**config.mk**
```make
export PLATFORM = asap7
export DESIGN_NAME = alu_issue_ctrl
export DESIGN_NICKNAME = d
export VERILOG_FILES = /design/src/rtl/alu_issue_ctrl.sv
export SDC_FILE = /design/constraint.sdc
export NUM_CORES = 1
export LEC_CHECK = 0
export ABC_AREA = 1
export CAP_MARGIN = 30
export CORE_AREA = 1 1 27.4 27.6
export CORNER = WC
export CTS_CLUSTER_SIZE = 40
export DETAILED_ROUTE_END_ITERATION = 16
export DIE_AREA = 0 0 28.4 28.6
export DONT_BUFFER_PORTS = 1
export HOLD_SLACK_MARGIN = 2.0
export PLACE_DENSITY = 0.87
export SLEW_MARGIN = 15
export SYNTH_ARGS = -nofsm -noshare
export SYNTH_HDL_FRONTEND = slang
export SYNTH_SLANG_ARGS = --single-unit
```
**constraint.sdc**
```tcl
# times in ps, capacitances in fF
create_clock -name clk -period 640 [get_ports clk]
set_input_delay 64 -clock clk [delete_from_list [all_inputs] [get_ports clk]]
set_output_delay 64 -clock clk [all_outputs]
set_load 0.5 [all_outputs]
```
**src/rtl/alu_issue_ctrl.sv**
```systemverilog
// Command-issue / result-return stage in front of a registered scalar ALU.
// Optional divide-by-zero trap enabled by defining ALU_ISSUE_DIVZ_TRAP_EN.
module alu_issue_ctrl #(
  parameter int unsigned DATA_IN_WIDTH  = 32,
  parameter int unsigned OP_CODE_WIDTH  = 4,
  parameter int unsigned DATA_OUT_WIDTH = 64,
  parameter int unsigned TAG_WIDTH      = 4,
  parameter int unsigned CMD_DEPTH      = 4,
  parameter int unsigned RSP_DEPTH      = 4
) (
  input  logic                      clk,
  input  logic                      rst_n,
  input  logic                      cmd_valid,
  output logic                      cmd_ready,
  input  logic [DATA_IN_WIDTH-1:0]  cmd_a,
  input  logic [DATA_IN_WIDTH-1:0]  cmd_b,
  input  logic [OP_CODE_WIDTH-1:0]  cmd_op,
  input  logic [TAG_WIDTH-1:0]      cmd_tag,
  output logic [DATA_IN_WIDTH-1:0]  alu_a,
  output logic [DATA_IN_WIDTH-1:0]  alu_b,
  output logic [OP_CODE_WIDTH-1:0]  alu_op,
  input  logic [DATA_OUT_WIDTH-1:0] alu_result,
  output logic                      rsp_valid,
  input  logic                      rsp_ready,
  output logic [DATA_OUT_WIDTH-1:0] rsp_data,
  output logic [TAG_WIDTH-1:0]      rsp_tag,
  output logic                      rsp_err,
  output logic                      busy
);

  localparam int unsigned CPW   = (CMD_DEPTH > 1) ? $clog2(CMD_DEPTH) : 1;
  localparam int unsigned CCW   = $clog2(CMD_DEPTH) + 1;
  localparam int unsigned RPW   = (RSP_DEPTH > 1) ? $clog2(RSP_DEPTH) : 1;
  localparam int unsigned RCW   = $clog2(RSP_DEPTH) + 1;
  localparam int unsigned CRW   = RCW + 1;
  localparam int unsigned CMD_W = 2 * DATA_IN_WIDTH + OP_CODE_WIDTH + TAG_WIDTH;

  // Command FIFO
  logic [CMD_W-1:0]         cmd_mem [CMD_DEPTH];
  logic [CPW-1:0]           cmd_wr_q, cmd_rd_q;
  logic [CCW-1:0]           cmd_cnt_q, cmd_cnt_d;
  logic                     cmd_ready_q;
  logic                     cmd_push, issue;
  logic [DATA_IN_WIDTH-1:0] head_a, head_b;
  logic [OP_CODE_WIDTH-1:0] head_op;
  logic [TAG_WIDTH-1:0]     head_tag;
  logic                     head_trap;

  // In-flight pipeline and response FIFO
  logic                      s0_valid_q, s1_valid_q, s0_err_q, s1_err_q;
  logic [TAG_WIDTH-1:0]      s0_tag_q, s1_tag_q;
  logic [DATA_OUT_WIDTH-1:0] rsp_data_mem [RSP_DEPTH];
  logic [TAG_WIDTH-1:0]      rsp_tag_mem  [RSP_DEPTH];
  logic                      rsp_err_mem  [RSP_DEPTH];
  logic [RPW-1:0]            rsp_wr_q, rsp_rd_q;
  logic [RCW-1:0]            rsp_cnt_q, rsp_cnt_d;
  logic [CRW-1:0]            credit;
  logic                      rsp_push, rsp_pop;

  logic [DATA_IN_WIDTH-1:0]  alu_a_q, alu_b_q;
  logic [OP_CODE_WIDTH-1:0]  alu_op_q;

  function automatic logic [CPW-1:0] cmd_inc(input logic [CPW-1:0] p);
    return (p == CPW'(CMD_DEPTH - 1)) ? '0 : p + CPW'(1);
  endfunction

  function automatic logic [RPW-1:0] rsp_inc(input logic [RPW-1:0] p);
    return (p == RPW'(RSP_DEPTH - 1)) ? '0 : p + RPW'(1);
  endfunction

  assign {head_a, head_b, head_op, head_tag} = cmd_mem[cmd_rd_q];

`ifdef ALU_ISSUE_DIVZ_TRAP_EN
  assign head_trap = (head_op == OP_CODE_WIDTH'(4'b0011)) && (head_b == '0);
`else
  assign head_trap = 1'b0;
`endif

  // Responses already buffered plus those still in the ALU bound what may be issued.
  assign credit   = CRW'(rsp_cnt_q) + CRW'(s0_valid_q) + CRW'(s1_valid_q);
  assign cmd_push = cmd_valid & cmd_ready_q;
  assign issue    = (cmd_cnt_q != '0) && (credit < CRW'(RSP_DEPTH));
  assign rsp_push = s1_valid_q;
  assign rsp_pop  = rsp_valid & rsp_ready;

  always_comb begin
    cmd_cnt_d = cmd_cnt_q;
    unique case ({cmd_push, issue})
      2'b10:   cmd_cnt_d = cmd_cnt_q + CCW'(1);
      2'b01:   cmd_cnt_d = cmd_cnt_q - CCW'(1);
      default: cmd_cnt_d = cmd_cnt_q;
    endcase
    rsp_cnt_d = rsp_cnt_q;
    unique case ({rsp_push, rsp_pop})
      2'b10:   rsp_cnt_d = rsp_cnt_q + RCW'(1);
      2'b01:   rsp_cnt_d = rsp_cnt_q - RCW'(1);
      default: rsp_cnt_d = rsp_cnt_q;
    endcase
  end

  always_ff @(posedge clk) begin
    if (cmd_push) cmd_mem[cmd_wr_q] <= {cmd_a, cmd_b, cmd_op, cmd_tag};
  end

  always_ff @(posedge clk or negedge rst_n) begin
    if (!rst_n) begin
      cmd_wr_q    <= '0;
      cmd_rd_q    <= '0;
      cmd_cnt_q   <= '0;
      cmd_ready_q <= 1'b0;
      alu_a_q     <= '0;
      alu_b_q     <= '0;
      alu_op_q    <= '0;
      s0_valid_q  <= 1'b0;
      s0_tag_q    <= '0;
      s0_err_q    <= 1'b0;
      s1_valid_q  <= 1'b0;
      s1_tag_q    <= '0;
      s1_err_q    <= 1'b0;
    end else begin
      cmd_cnt_q   <= cmd_cnt_d;
      cmd_ready_q <= (cmd_cnt_d < CCW'(CMD_DEPTH));
      if (cmd_push) cmd_wr_q <= cmd_inc(cmd_wr_q);
      if (issue) begin
        cmd_rd_q <= cmd_inc(cmd_rd_q);
        alu_a_q  <= head_a;
        alu_b_q  <= head_b;
        alu_op_q <= head_trap ? '0 : head_op;
      end
      s0_valid_q <= issue;
      s0_tag_q   <= head_tag;
      s0_err_q   <= issue & head_trap;
      s1_valid_q <= s0_valid_q;
      s1_tag_q   <= s0_tag_q;
      s1_err_q   <= s0_err_q;
    end
  end

  // Storage is reset so the response outputs read zero out of reset.
  always_ff @(posedge clk or negedge rst_n) begin
    if (!rst_n) begin
      rsp_wr_q  <= '0;
      rsp_rd_q  <= '0;
      rsp_cnt_q <= '0;
      for (int i = 0; i < int'(RSP_DEPTH); i++) begin
        rsp_data_mem[i] <= '0;
        rsp_tag_mem[i]  <= '0;
        rsp_err_mem[i]  <= 1'b0;
      end
    end else begin
      rsp_cnt_q <= rsp_cnt_d;
      if (rsp_push) begin
        rsp_data_mem[rsp_wr_q] <= s1_err_q ? '0 : alu_result;
        rsp_tag_mem[rsp_wr_q]  <= s1_tag_q;
        rsp_err_mem[rsp_wr_q]  <= s1_err_q;
        rsp_wr_q               <= rsp_inc(rsp_wr_q);
      end
      if (rsp_pop) rsp_rd_q <= rsp_inc(rsp_rd_q);
    end
  end

  assign cmd_ready = cmd_ready_q;
  assign alu_a     = alu_a_q;
  assign alu_b     = alu_b_q;
  assign alu_op    = alu_op_q;
  assign rsp_valid = (rsp_cnt_q != '0);
  assign rsp_data  = rsp_data_mem[rsp_rd_q];
  assign rsp_tag   = rsp_tag_mem[rsp_rd_q];
  assign rsp_err   = rsp_err_mem[rsp_rd_q];
  assign busy      = (cmd_cnt_q != '0) | s0_valid_q | s1_valid_q | (rsp_cnt_q != '0);

endmodule

```
-- After elaboration in Yosys (flattened, before gate mapping)
Memory sizes are Yosys's and may differ from the RTL's.
Cells that the tools add are included.
- register bits: 369
- latch bits: 0
- RAM bits: 288
- memory bits (read-only): 0
- output and inout bits: 140
- memories kept: 1
- memories (memory ; words ; width ; rd ports ; clocked after memory_dff ; wr ports ; RTL line ; text):
    cmd_mem ; 4 ; 72 ; 1 ; 0 ; 1 ; 39 ; logic [CMD_W-1:0] cmd_mem [CMD_DEPTH];
- $add $sub $neg: 10
- $mul: 0
- div/mod/pow operators: 0
- order comparisons: 5
- equal/unequal tests: 8
- shift-type cells: 0
- mux-type cells: 25
- bitwise gates (word level): 9
- reduce and logical (&&, ||, !) cells: 5
- operators with widths (cell ; number):
    256-bit bitwise mux ; 1
    64-bit 2-to-1 mux ; 3
    64-bit binary-select mux with 2-bit select ; 1
    64-bit demux with 2-bit select ; 1
    16-bit bitwise mux ; 1
    2-bit equality test (second input constant) ; 6
    4-bit 2-to-1 mux ; 3
    3-bit one-hot mux with 2 select lines ; 2
    2-bit by 1-bit adder with 2-bit output (second input constant) ; 4
    4-bit binary-select mux with 2-bit select ; 1
    4-bit demux with 2-bit select ; 1
    2-bit 2-to-1 mux ; 4
    3-bit by 1-bit adder with 3-bit output (second input constant) ; 2
    3-bit >= comparator (second input constant) ; 2
    2-bit inverter with 3-bit output ; 2
    3-bit nonzero test ; 2
    3-bit by 1-bit subtractor with 3-bit output (second input constant) ; 2
    1-bit 2-to-1 mux ; 5
    3-bit by 1-bit adder with 4-bit output ; 1
    4-bit by 1-bit adder with 4-bit output ; 1
    4-bit AND ; 1
    2-bit by 1-bit equality test with 1-bit output (second input constant) ; 2
    4-bit by 3-bit < comparator with 1-bit output (second input constant) ; 1
    4-bit inverter ; 1
    other kinds (8) ; 12

-- Logic depth before layout (Yosys ltp)
Gate-level depths: netlist (run 1).
- word-level depth: 7
- mapped depth: 9

-- Worst setup path after synthesis (run 1)
Ideal clock, no wire load.
- path type: register to register
- start point: register rsp_cnt_q[2]
- end point: register cmd_cnt_q[2]
- library setup time: 36.6 ps
- arrival: 453.2 ps
- data required time: 603.4 ps
- setup slack: 150.2 ps
- stages on the path, launching flop included: 10
- path through: DFFASRHQNx1 > INVx1 > AOI21x1 > NAND2x1 > NOR2x1 > FAx1 > INVx1 > AOI21x1 > NOR3x1 > NOR2x1
- longest elaborated chain between the ends: 6
- ends and longest elaborated chain (item ; RTL line ; text):
    from (decl) ; 56 ; logic [RCW-1:0] rsp_cnt_q, rsp_cnt_d;
    from (signal assigned) ; 151 ; rsp_cnt_q <= rsp_cnt_d;
    3-bit by 1-bit adder with 4-bit output * ; 80 ; assign credit = CRW'(rsp_cnt_q) + CRW'(s0_valid_q) + CRW'(s1_valid_q);
    4-bit by 1-bit adder with 4-bit output * ; 80 ;
    4-bit by 3-bit < comparator with 1-bit output * ; 82 ; assign issue = (cmd_cnt_q != '0) && (credit < CRW'(RSP_DEPTH));
    1-bit logical AND * ; 82 ;
    2-bit by 1-bit equality test with 1-bit output / 2-bit equality test (equally long branches) ; 88 ; unique case ({cmd_push, issue})
    3-bit one-hot mux with 2 select lines * ; 88 ;
    to (signal assigned) ; 121 ; cmd_cnt_q <= cmd_cnt_d;
    to (decl) ; 41 ; logic [CCW-1:0] cmd_cnt_q, cmd_cnt_d;
Every way passes the cells marked *; elsewhere a longest branch is shown, timed or not.
A chain may end at the register's enable or synchronous reset.

-- Final worst setup path (run 1)
- start point: register rsp_rd_q[0]
- end point: output port rsp_data[12]
- longest elaborated chain between the ends: 4
- ends and longest elaborated chain (item ; RTL line ; text):
    from (decl) ; 55 ; logic [RPW-1:0] rsp_wr_q, rsp_rd_q;
    from (signal assigned) ; 158 ; if (rsp_pop) rsp_rd_q <= rsp_inc(rsp_rd_q);
    2-bit inverter with 3-bit output (not written as such) ; 167 ; assign rsp_data = rsp_data_mem[rsp_rd_q];
    64-bit binary-select mux with 2-bit select ; 167 ;
    64-bit 2-to-1 mux (not written as such) (2 in series) ; 167 ;
    to (decl) ; 25 ; output logic [DATA_OUT_WIDTH-1:0] rsp_data,
No other way between the ends. The select of a mux whose other input is x is not followed.

==> results of run 1 <==
==> repair_timing <==
item	4_1_cts	5_1_grt
endpoints found under the setup margin	0	0
hold buffers	553	1
hold endpoints to repair	921	1
==> cell families (layout without fill, tap and decap cells) <==
family,count (synthesis),after routing
buffers and inverters,323,765
adders and majority gates,1,1
other,1,369
DFF,657,657
AOI/OAI and AO/OA,1205,1205
xor gates and xnor gates,10,10
and+or+nand+nor,814,814
==> worst max-delay path by stage <==
| stage | start | end | slack (ps) | cells past startpoint |
|---|---|---|---|---|
| 6_report | rsp_rd_q[0] | rsp_data[12] | 29 | 5 |
| 5_1_grt | rsp_rd_q[0] | rsp_data[12] | 9 | 5 |
| 4_1_cts | rsp_rd_q[0] | rsp_data[35] | 31 | 5 |
| 3_5_place_dp | rsp_push | cmd_cnt_q[2] | 110 | 9 |
| 3_3_place_gp | rsp_push | cmd_cnt_q[2] | 123 | 9 |
| 2_1_floorplan | rsp_cnt_q[2] | cmd_cnt_q[2] | 150 | 9 |
==> routing by layer <==
layer,track usage (%),vias to the layer above,wire length [um],share of wire (%)
M1,-,11200,-,-
M2,31.0,16300,2830,30
M3,29.9,2649,4900,52
M4,3.32,247,1360,15
M5,2.32,0,259,2.8
M6,0,0,0,0
M7,0,-,0,0
==> worst reg2reg max path, stage by stage (launching register included) <==
cell and delay, ps:
DFFASRHQNx1 129, INVx2 25, BUFx2 55, AND3x1 62
BUFx6f 93, NOR2x1 89, AO21x1 44, BUFx2 31
==> cell usage in the layout (no fill, tap or decap), types with 33 or more instances in the layout <==
cell / instances
INVx1: 87
OA21x2: 211
BUFx16f: 33
TIEHIx1: 369
BUFx2: 563
NAND2x1: 225
DFFASRHQNx1: 369
AOI21x1: 72
AO21x1: 915
NOR2x1: 497
DFFHQNx1: 288
AND2x2: 72
==> cell type report <==
class | count | area, um^2 | share of cell area [%]
clock buffer | 54 | 14.9 | 2.98
clock inverter | 13 | 1.90 | 0.379
inverter | 94 | 4.36 | 0.871
multi-input combinational | 2030 | 184 | 36.9
sequential | 657 | 224 | 44.7
tap | 246 | 7.17 | 1.43
tie | 369 | 16.1 | 3.23
timing repair buffer | 604 | 47.6 | 9.51
==> metrics by stage <==
| stage | hold WS (ps) | instances |
|---|---|---|
| 2_1_floorplan | 35.8 | 3379 |
| 3_3_place_gp | 39.5 | 3444 |
| 3_5_place_dp | 38.4 | 3444 |
| 4_1_cts | 2.45 | 4064 |
| 5_1_grt | 5.74 | 4067 |
| 6_report | 13.4 | 4067 |
==> report_power, final <==
part / total, W / switching (W) / internal, W / leakage [nW]
combinational: 0.00251 / 0.00122 / 0.00130 / 2710
clock: 0.000731 / 0.000336 / 0.000395 / 343
sequential: 0.00202 / 0.000300 / 0.00171 / 1780
==> registers in the layout, summed over array words and instances, names as in the netlist, 16 cells and up <==
register,flops
rsp_tag_mem,16
cmd_mem,288
alu_b,32
rsp_data_mem,256
alu_a,32
==> results by stage, run 1 <==
Global route:
- Global routing consumed, over all layers together, 13.7% of the routing resources.
- The global route total overflow is 0.
- The first-pass GRT wire length is 14.9 mm.
- Entering global routing, the biggest net connects 155 pins.
- The number of global-route vias before repair is 28.8k.

Critical path:
- In this design, the largest share of critical-path delay is due to buffers and inverters.
- The largest single stage delay on the critical path is 130 ps.
- STA classifies the critical path endpoint as an output pin.
- Along the worst path, the maximum fanout reaches 51.
- The critical path is of the flop to output pin type.
- The data arrival time of the critical path is 547 ps.
- The minimum setup slack among reg-to-reg paths is 100 ps.
- Traced cell by cell, the critical path runs through INVx4, BUFx6f, AO21x1, AO21x1, NAND2x1.
- The capturing point of the worst reg2reg path is rsp_data_mem[158].
- The slowest cell on the critical path is DFFASRHQNx1.
- Together, buffers and inverters on the worst path number 2.
- The most frequent cell on the critical path is AO21x1.
- The launching point of the worst reg2reg path is rsp_push.
- STA classifies the critical path startpoint as a flop.
- STA puts the critical path data required time at 576 ps.
- The depth of the worst register-to-register path is 7.

Timing:
- The final number of max-transition violations came to 82.
- At the pin with the least slew margin, the transition time is 408 ps.
- On the final layout, the worst clock skew is 14.3 ps.
- Setup violations remaining at the end of the flow were counted as 0.
- The post-route worst setup slack is 29.4 ps.
- The max-slew headroom at the worst pin is -27.6%.
- The hold violation total from the final report is 0.
- The worst path in the final design needs a cycle of 611 ps, including I/O delays and setup.
- Setup repair after global routing left no endpoint under its margin.
- The final setup TNS is 0 ps.
- Timing would allow up to 1.64 GHz.
- The post-route fraction of the period consumed by the critical path is 95.4%.

Cells and area:
- Counting the fill cells in the layout gives 2773.
- Relative to the synthesized area, the layout overhead comes to 15.3%.
- In the final layout, the share of cells above drive strength 1 is 25.5%.
- The summed area of non-filler cells in the final layout is 500 um^2.
- At the end of the flow the core is filled with cells to 71.7%.
- The number of antenna diodes in the final layout is 0.
- The number of nets at the end of the flow is 3934.

Placement:
- The post-placement cell area is 442 um^2.
- The number of port buffers is 0.
- The detailed placer's ending HPWL is 5.14 mm.
- The placement-stage worst setup slack is 110 ps.
- The weighted congestion at the end of routability-driven global placement is 0.549.

Yosys:
- The cell type contributing the most total cell area after synthesis is DFFASRHQNx1.
- In the synthesized netlist, the cells that appear most often are AO21x1, NOR2x1, DFFASRHQNx1, DFFHQNx1, NAND2x1.
- Sequential cells were found to cover 51.6% of the synthesized design area.
- The most frequently used flop master after synthesis is DFFASRHQNx1.
- Summing the areas of all and, or, nand and nor instances in the mapped netlist gives 16.5% of the synthesized area.
- The cell count after synthesis is 3011.
- The number of different library cells used by synthesis comes to 28.
- After synthesis, the largest family of logic cells by area is compound AO/OA/AOI/OAI gates.
- Sorting the synthesized cells by area gives the leading types as DFFASRHQNx1, DFFHQNx1, AO21x1.
- The synthesized design devotes to its leading area cell type 32.2% of total area.
- The post-synthesis xor/xnor area fraction is 0.370%.
- The most common cell in the netlist is AO21x1.
- The netlist area before placement is 434 um^2.
- Counting flops and latches in the post-synthesis netlist gives 657.
- The per-instance average area after synthesis is 0.144 um^2.
- The adder-cell share of the synthesized area is 0.0470%.
- Summing the areas of all compound-gate instances in the mapped netlist gives 25.5% of the synthesized area.
- The async set-or-reset flop fraction in the synthesized netlist is 56.2%.
- For this run, the number of Yosys warnings is 1.

Floorplanning:
- 280 I/O pins were placed.
- The initial cell density of the core is 62.2%.
- The floorplan has 98 rows.
- In this run the horizontal extent of the chip is 28.4 um.
- The die covers 812 um^2.
- The area of the core is 697 um^2.
- In this run the vertical extent of the chip is 28.6 um.

Worst hold path:
- The worst hold path belongs to the class primary input to flop.
- The hold path depth is 3.
- The startpoint identified for the worst hold timing path is rsp_ready.
- For hold timing, the worst endpoint is rsp_rd_q[0].

Status:
- The run finished, with violations left.
- The checks that failed: max-slew violations.

Pwr:
- IR analysis of the VDD net gives a maximum drop of 5.07 mV.
- Power spread over the standard cell area amounts to 10500 nW/um^2.
- Summed over all cells, the static leakage comes to 4840 nW.
- The total chip power is 0.00526 W.

Clock network:
- The clock passes through at most 3 buffers.
- The clock sink count is 657.
- The root buffer cell is BUFx8.
- After clock tree synthesis, the clock-pin slew on the worst setup and hold paths is 24 ps.
- TritonCTS built the clock tree.
- The post-CTS setup repair buffer count is 0.
- The number of buffers created by CTS is 37.
- The clock reaches the later pin of the worst-skew pair after 137 ps.
- The number of levels in the clock H-tree is 2.

Route:
- The routed design has 9.35 mm of wire.
- The residual antenna-violating net count after detailed routing is 0.
- The DRC violation count after routing is 0.
- After detailed routing, the average wire length per cell comes to 2.30 um.
- The number of DRC markers in iteration 0 is 775.
- Across all layers, the routed design uses 30.4k vias.
- The via count normalized by instance count is 7.47.
- The number of iterations in the first detailed-routing pass is 4.

Flow run:
- The number of max-cap violations is 0.
(Power assumes the default switching activity.)
==> run 2: changes to the inputs <==
--- a/config.mk
+++ b/config.mk
@@ -7,11 +7,11 @@
 export LEC_CHECK = 0
 export ABC_AREA = 1
 export CAP_MARGIN = 30
-export CORE_AREA = 1 1 27.4 27.6
+export CORE_AREA = 1.5 1.5 27.9 28.1
 export CORNER = WC
 export CTS_CLUSTER_SIZE = 40
 export DETAILED_ROUTE_END_ITERATION = 16
-export DIE_AREA = 0 0 28.4 28.6
+export DIE_AREA = 0 0 29.4 29.6
 export DONT_BUFFER_PORTS = 1
 export HOLD_SLACK_MARGIN = 2.0
 export PLACE_DENSITY = 0.87
==> run 2 against run 1 <==
Compared with the run above: the flow now finishes without violations; clock power is 7.5% lower; largest cell class unchanged; sequential power hardly changed; critical path type unchanged; clock skew is 0.73 ps higher; hold slack worse by 1.6 ps.
==> results by stage, run 2 (synthesis results as in run 1) <==
Route:
- The number of DRC markers in iteration 0 is 707 (was 775).
- The via count normalized by instance count is 7.47 (about the same).
- The number of iterations in the first detailed-routing pass is 5 (was 4).
- The routed length per instance came to 2.32 um (was 2.30 um).
- The wire length after detailed routing is 9.45 mm (was 9.35 mm).
- The DRC violation count after routing is 0 (unchanged).
- The routed via count came to 30.4k (about the same).
- The residual antenna-violating net count after detailed routing is 0 (unchanged).

Cells and area:
- The most frequent standard cell in the layout excluding fill and tap cells is AO21x1 (unchanged).
- The count of antenna diodes in the layout was 0 (unchanged).
- The largest register by flop count is cmd_mem (unchanged).
- The number of nets at the end of the flow came to 3942 (was 3934).
- Largest registers: cmd_mem: 288 flops, rsp_data_mem: 256 flops (unchanged).
- The number of inserted filler cells in the final layout was 2781 (was 2773).
- The number of flip-flops in the largest register was 288 (unchanged).
- The area growth from synthesis to layout came to 15.0% (was 15.3%).
- The fraction of layout instances using a drive strength above 1 is 25.6% (was 25.5%).
- Highest-count cells in the layout ignoring fill and taps: AO21x1, BUFx2, NOR2x1 (unchanged).

Clock network:
- The number of buffers created by CTS is 37 (unchanged).
- The clock edge transition at the registers on the reported setup and hold paths was 25 ps (was 24 ps).
- The post-CTS setup repair buffer count was 0 (unchanged).
- The largest buffer count on any clock path is 3 (unchanged).
- The clock sink count was 657 (unchanged).
- The TritonCTS clock tree is done (unchanged).
- The clock insertion delay at the later pin of the skew report is 136 ps (was 137 ps).
- The number of buffers inserted by hold repair at cts is 554 (was 553).
- The number of levels in the clock H-tree came to 2 (unchanged).
- The root buffer cell was BUFx8 (unchanged).

Pwr:
- The power density over cell area came to 10400 nW/um^2 (was 10500 nW/um^2).
- The switching power of the nets is 0.00185 W (about the same).
- The total chip power is 0.00521 W (was 0.00526 W).
- The share of power burned in combinational logic is 48.3% (was 47.8%).
- The worst vdd rail ir drop is 4.51 mV (was 5.07 mV).
- The leakage component of the power came to 4810 nW (was 4840 nW).
- The internal power summed over all cells is 0.00336 W (was 0.00340 W).
- The clock network fraction of total power was 13.0% (was 13.9%).
- The switching power share of the total is 35.5% (was 35.2%).
- The share of total power in sequential cells is 38.7% (was 38.3%).

Floorplanning:
- The horizontal extent of the die was 29.4 um (was 28.4 um).
- The area of the core was 697 um^2 (unchanged).
- The die area came to 870 um^2 (was 812 um^2).
- The number of top-level pins came to 280 (unchanged).
- The initial cell density of the core is 62.2% (unchanged).
- The die extent in y came to 29.6 um (was 28.6 um).
- The number of core rows is 98 (unchanged).

Timing:
- Setup repair after global routing missed its margin: no (unchanged).
- The final number of max-transition violations is 0 (was 82).
- The shortest period the worst path allows was 608 ps (was 611 ps).
- The max-slew headroom at the worst pin is 2.19% (was -27.6%).
- The actual transition at the worst max-transition pin is 313 ps (was 408 ps).
- The largest clock skew in the final design is 15.1 ps (was 14.3 ps).
- The setup violation total in the final timing report was 0 (unchanged).
- The post-route worst hold slack is 11.8 ps (was 13.4 ps).
- The final setup TNS is 0 ps (unchanged).
- The post-route worst setup slack was 31.6 ps (was 29.4 ps).
- The highest clock rate was 1.64 GHz (about the same).
- The hold violation total from the final report is 0 (unchanged).
- The post-route fraction of the period consumed by the critical path came to 95.1% (was 95.4%).

Critical path:
- The top cell family by delay on the critical path is flip-flops (was buffers and inverters).
- The most frequent cell on the critical path was AO21x1 (unchanged).
- The critical path capture point type is an output pin (unchanged).
- The category of the most critical setup path is flop to output pin (unchanged).
- Cells along the critical path: BUFx5, AO21x1, AO21x1, NAND2x1 (was INVx4, BUFx6f, AO21x1, AO21x1, NAND2x1).
- The slowest cell on the critical path is DFFASRHQNx1 (unchanged).
- The maximum fanout count along the critical path is 94 (was 51).
- The worst path required time is 576 ps (about the same).
- The sum of buffers and inverters on the critical path is 1 (was 2).
- The minimum setup slack among reg-to-reg paths is 103 ps (was 100 ps).
- The type of element launching the critical path is a flop (unchanged).
- The data arrival time of the critical path is 544 ps (was 547 ps).
- The largest incremental delay on the critical path was 114 ps (was 130 ps).

Global route:
- The global route total overflow came to 0 (unchanged).
- The total routing resource utilization after global routing was 12.8% (was 13.7%).
- The first-pass GRT wire length is 14.9 mm (about the same).
- The number of global-route vias before repair is 28.9k (was 28.8k).
- The pin count of the biggest net entering global routing was 145 (was 155).

Worst hold path:
- The path class of the lowest-slack min-delay path is primary input to flop (unchanged).

Placement:
- The number of port buffers is 0 (unchanged).
- The placement-stage worst setup slack is 113 ps (was 110 ps).
- The detailed placer's ending HPWL is 5.36 mm (was 5.14 mm).
- The weighted congestion at the end of routability-driven global placement is 0.567 (was 0.549).

Flow run:
- The number of max-cap violations is 0 (unchanged).

Status:
- Status: complete, no violations (was complete, but fails checks).
-- run 2: cell types whose count changed in the layout (fill, tap and decap cells not counted), moves of 2 or more --
cell / change
BUFx2: +10
BUFx24: -2
BUFx4f: +3
INVx3: -2
BUFx3: +6
BUFx10: -5
-- run 2: per-layer routing --
layer / part of all wire (%) / vias up / routed length (um) / track usage, %
M1: - / 11200 / - / -
M2: 31 / 16300 / 2920 / 28.0
M3: 52 / 2692 / 4900 / 28.5
M4: 14 / 268 / 1340 / 3.44
M5: 3.0 / 4 / 282 / 2.15
M6: 0.042 / 0 / 4 / 0
M7: 0 / - / 0 / 0
-- run 2: stage by stage --
stage / std cells / instance area (um^2) / utilization [%]
floorplan: 3379 / 450 / -
global placement: 3449 / 442 / 63.4
detailed placement: 3449 / 442 / 63.4
CTS: 4069 / 498 / 71.4
global route: 4074 / 499 / 71.6
finish: 4074 / 499 / 71.6
-- run 2: layout make-up --
class	instances	area, um^2	share of cell area, %
tie	369	16.1	3.23
clock buffer	56	13.6	2.72
inverter	94	4.36	0.874
clock inverter	10	1.39	0.278
timing repair buffer	612	48.2	9.67
sequential	657	224	44.9
multi-input combinational	2030	184	36.9
tap	246	7.17	1.44
-- run 2: worst paths after layout --
kind | from | endpoint | depth (start not counted)
hold reg to reg | s0_tag_q[0] | s1_tag_q[0] | 1
max in group asynchronous | rst_n | rsp_data_mem[124] | 6
setup reg to reg | rsp_push | rsp_data_mem[146] | 6
setup / recovery | rsp_rd_q[0] | rsp_data[58] | 4
min in group asynchronous | rst_n | s1_tag_q[2] | 4
hold / removal | alu_result[42] | rsp_data_mem[106] | 4
-- run 2: power by group through the flow --
stage,sequential (W),combinational (W),clock (W)
global route,0.00204,0.00263,0.000706
floorplan,0.00199,0.00212,0
global placement,0.00202,0.00226,0
detailed placement,0.00203,0.00230,0
CTS,0.00201,0.00248,0.000677
finish,0.00202,0.00252,0.000676
-- run 2: worst register-to-register path: stages (launching register included) --
cell and delay, ps:
DFFASRHQNx1 127, INVx2 64, AND3x1 63, BUFx6f 76, NOR2x1 117, AO21x1 42, BUFx2 31
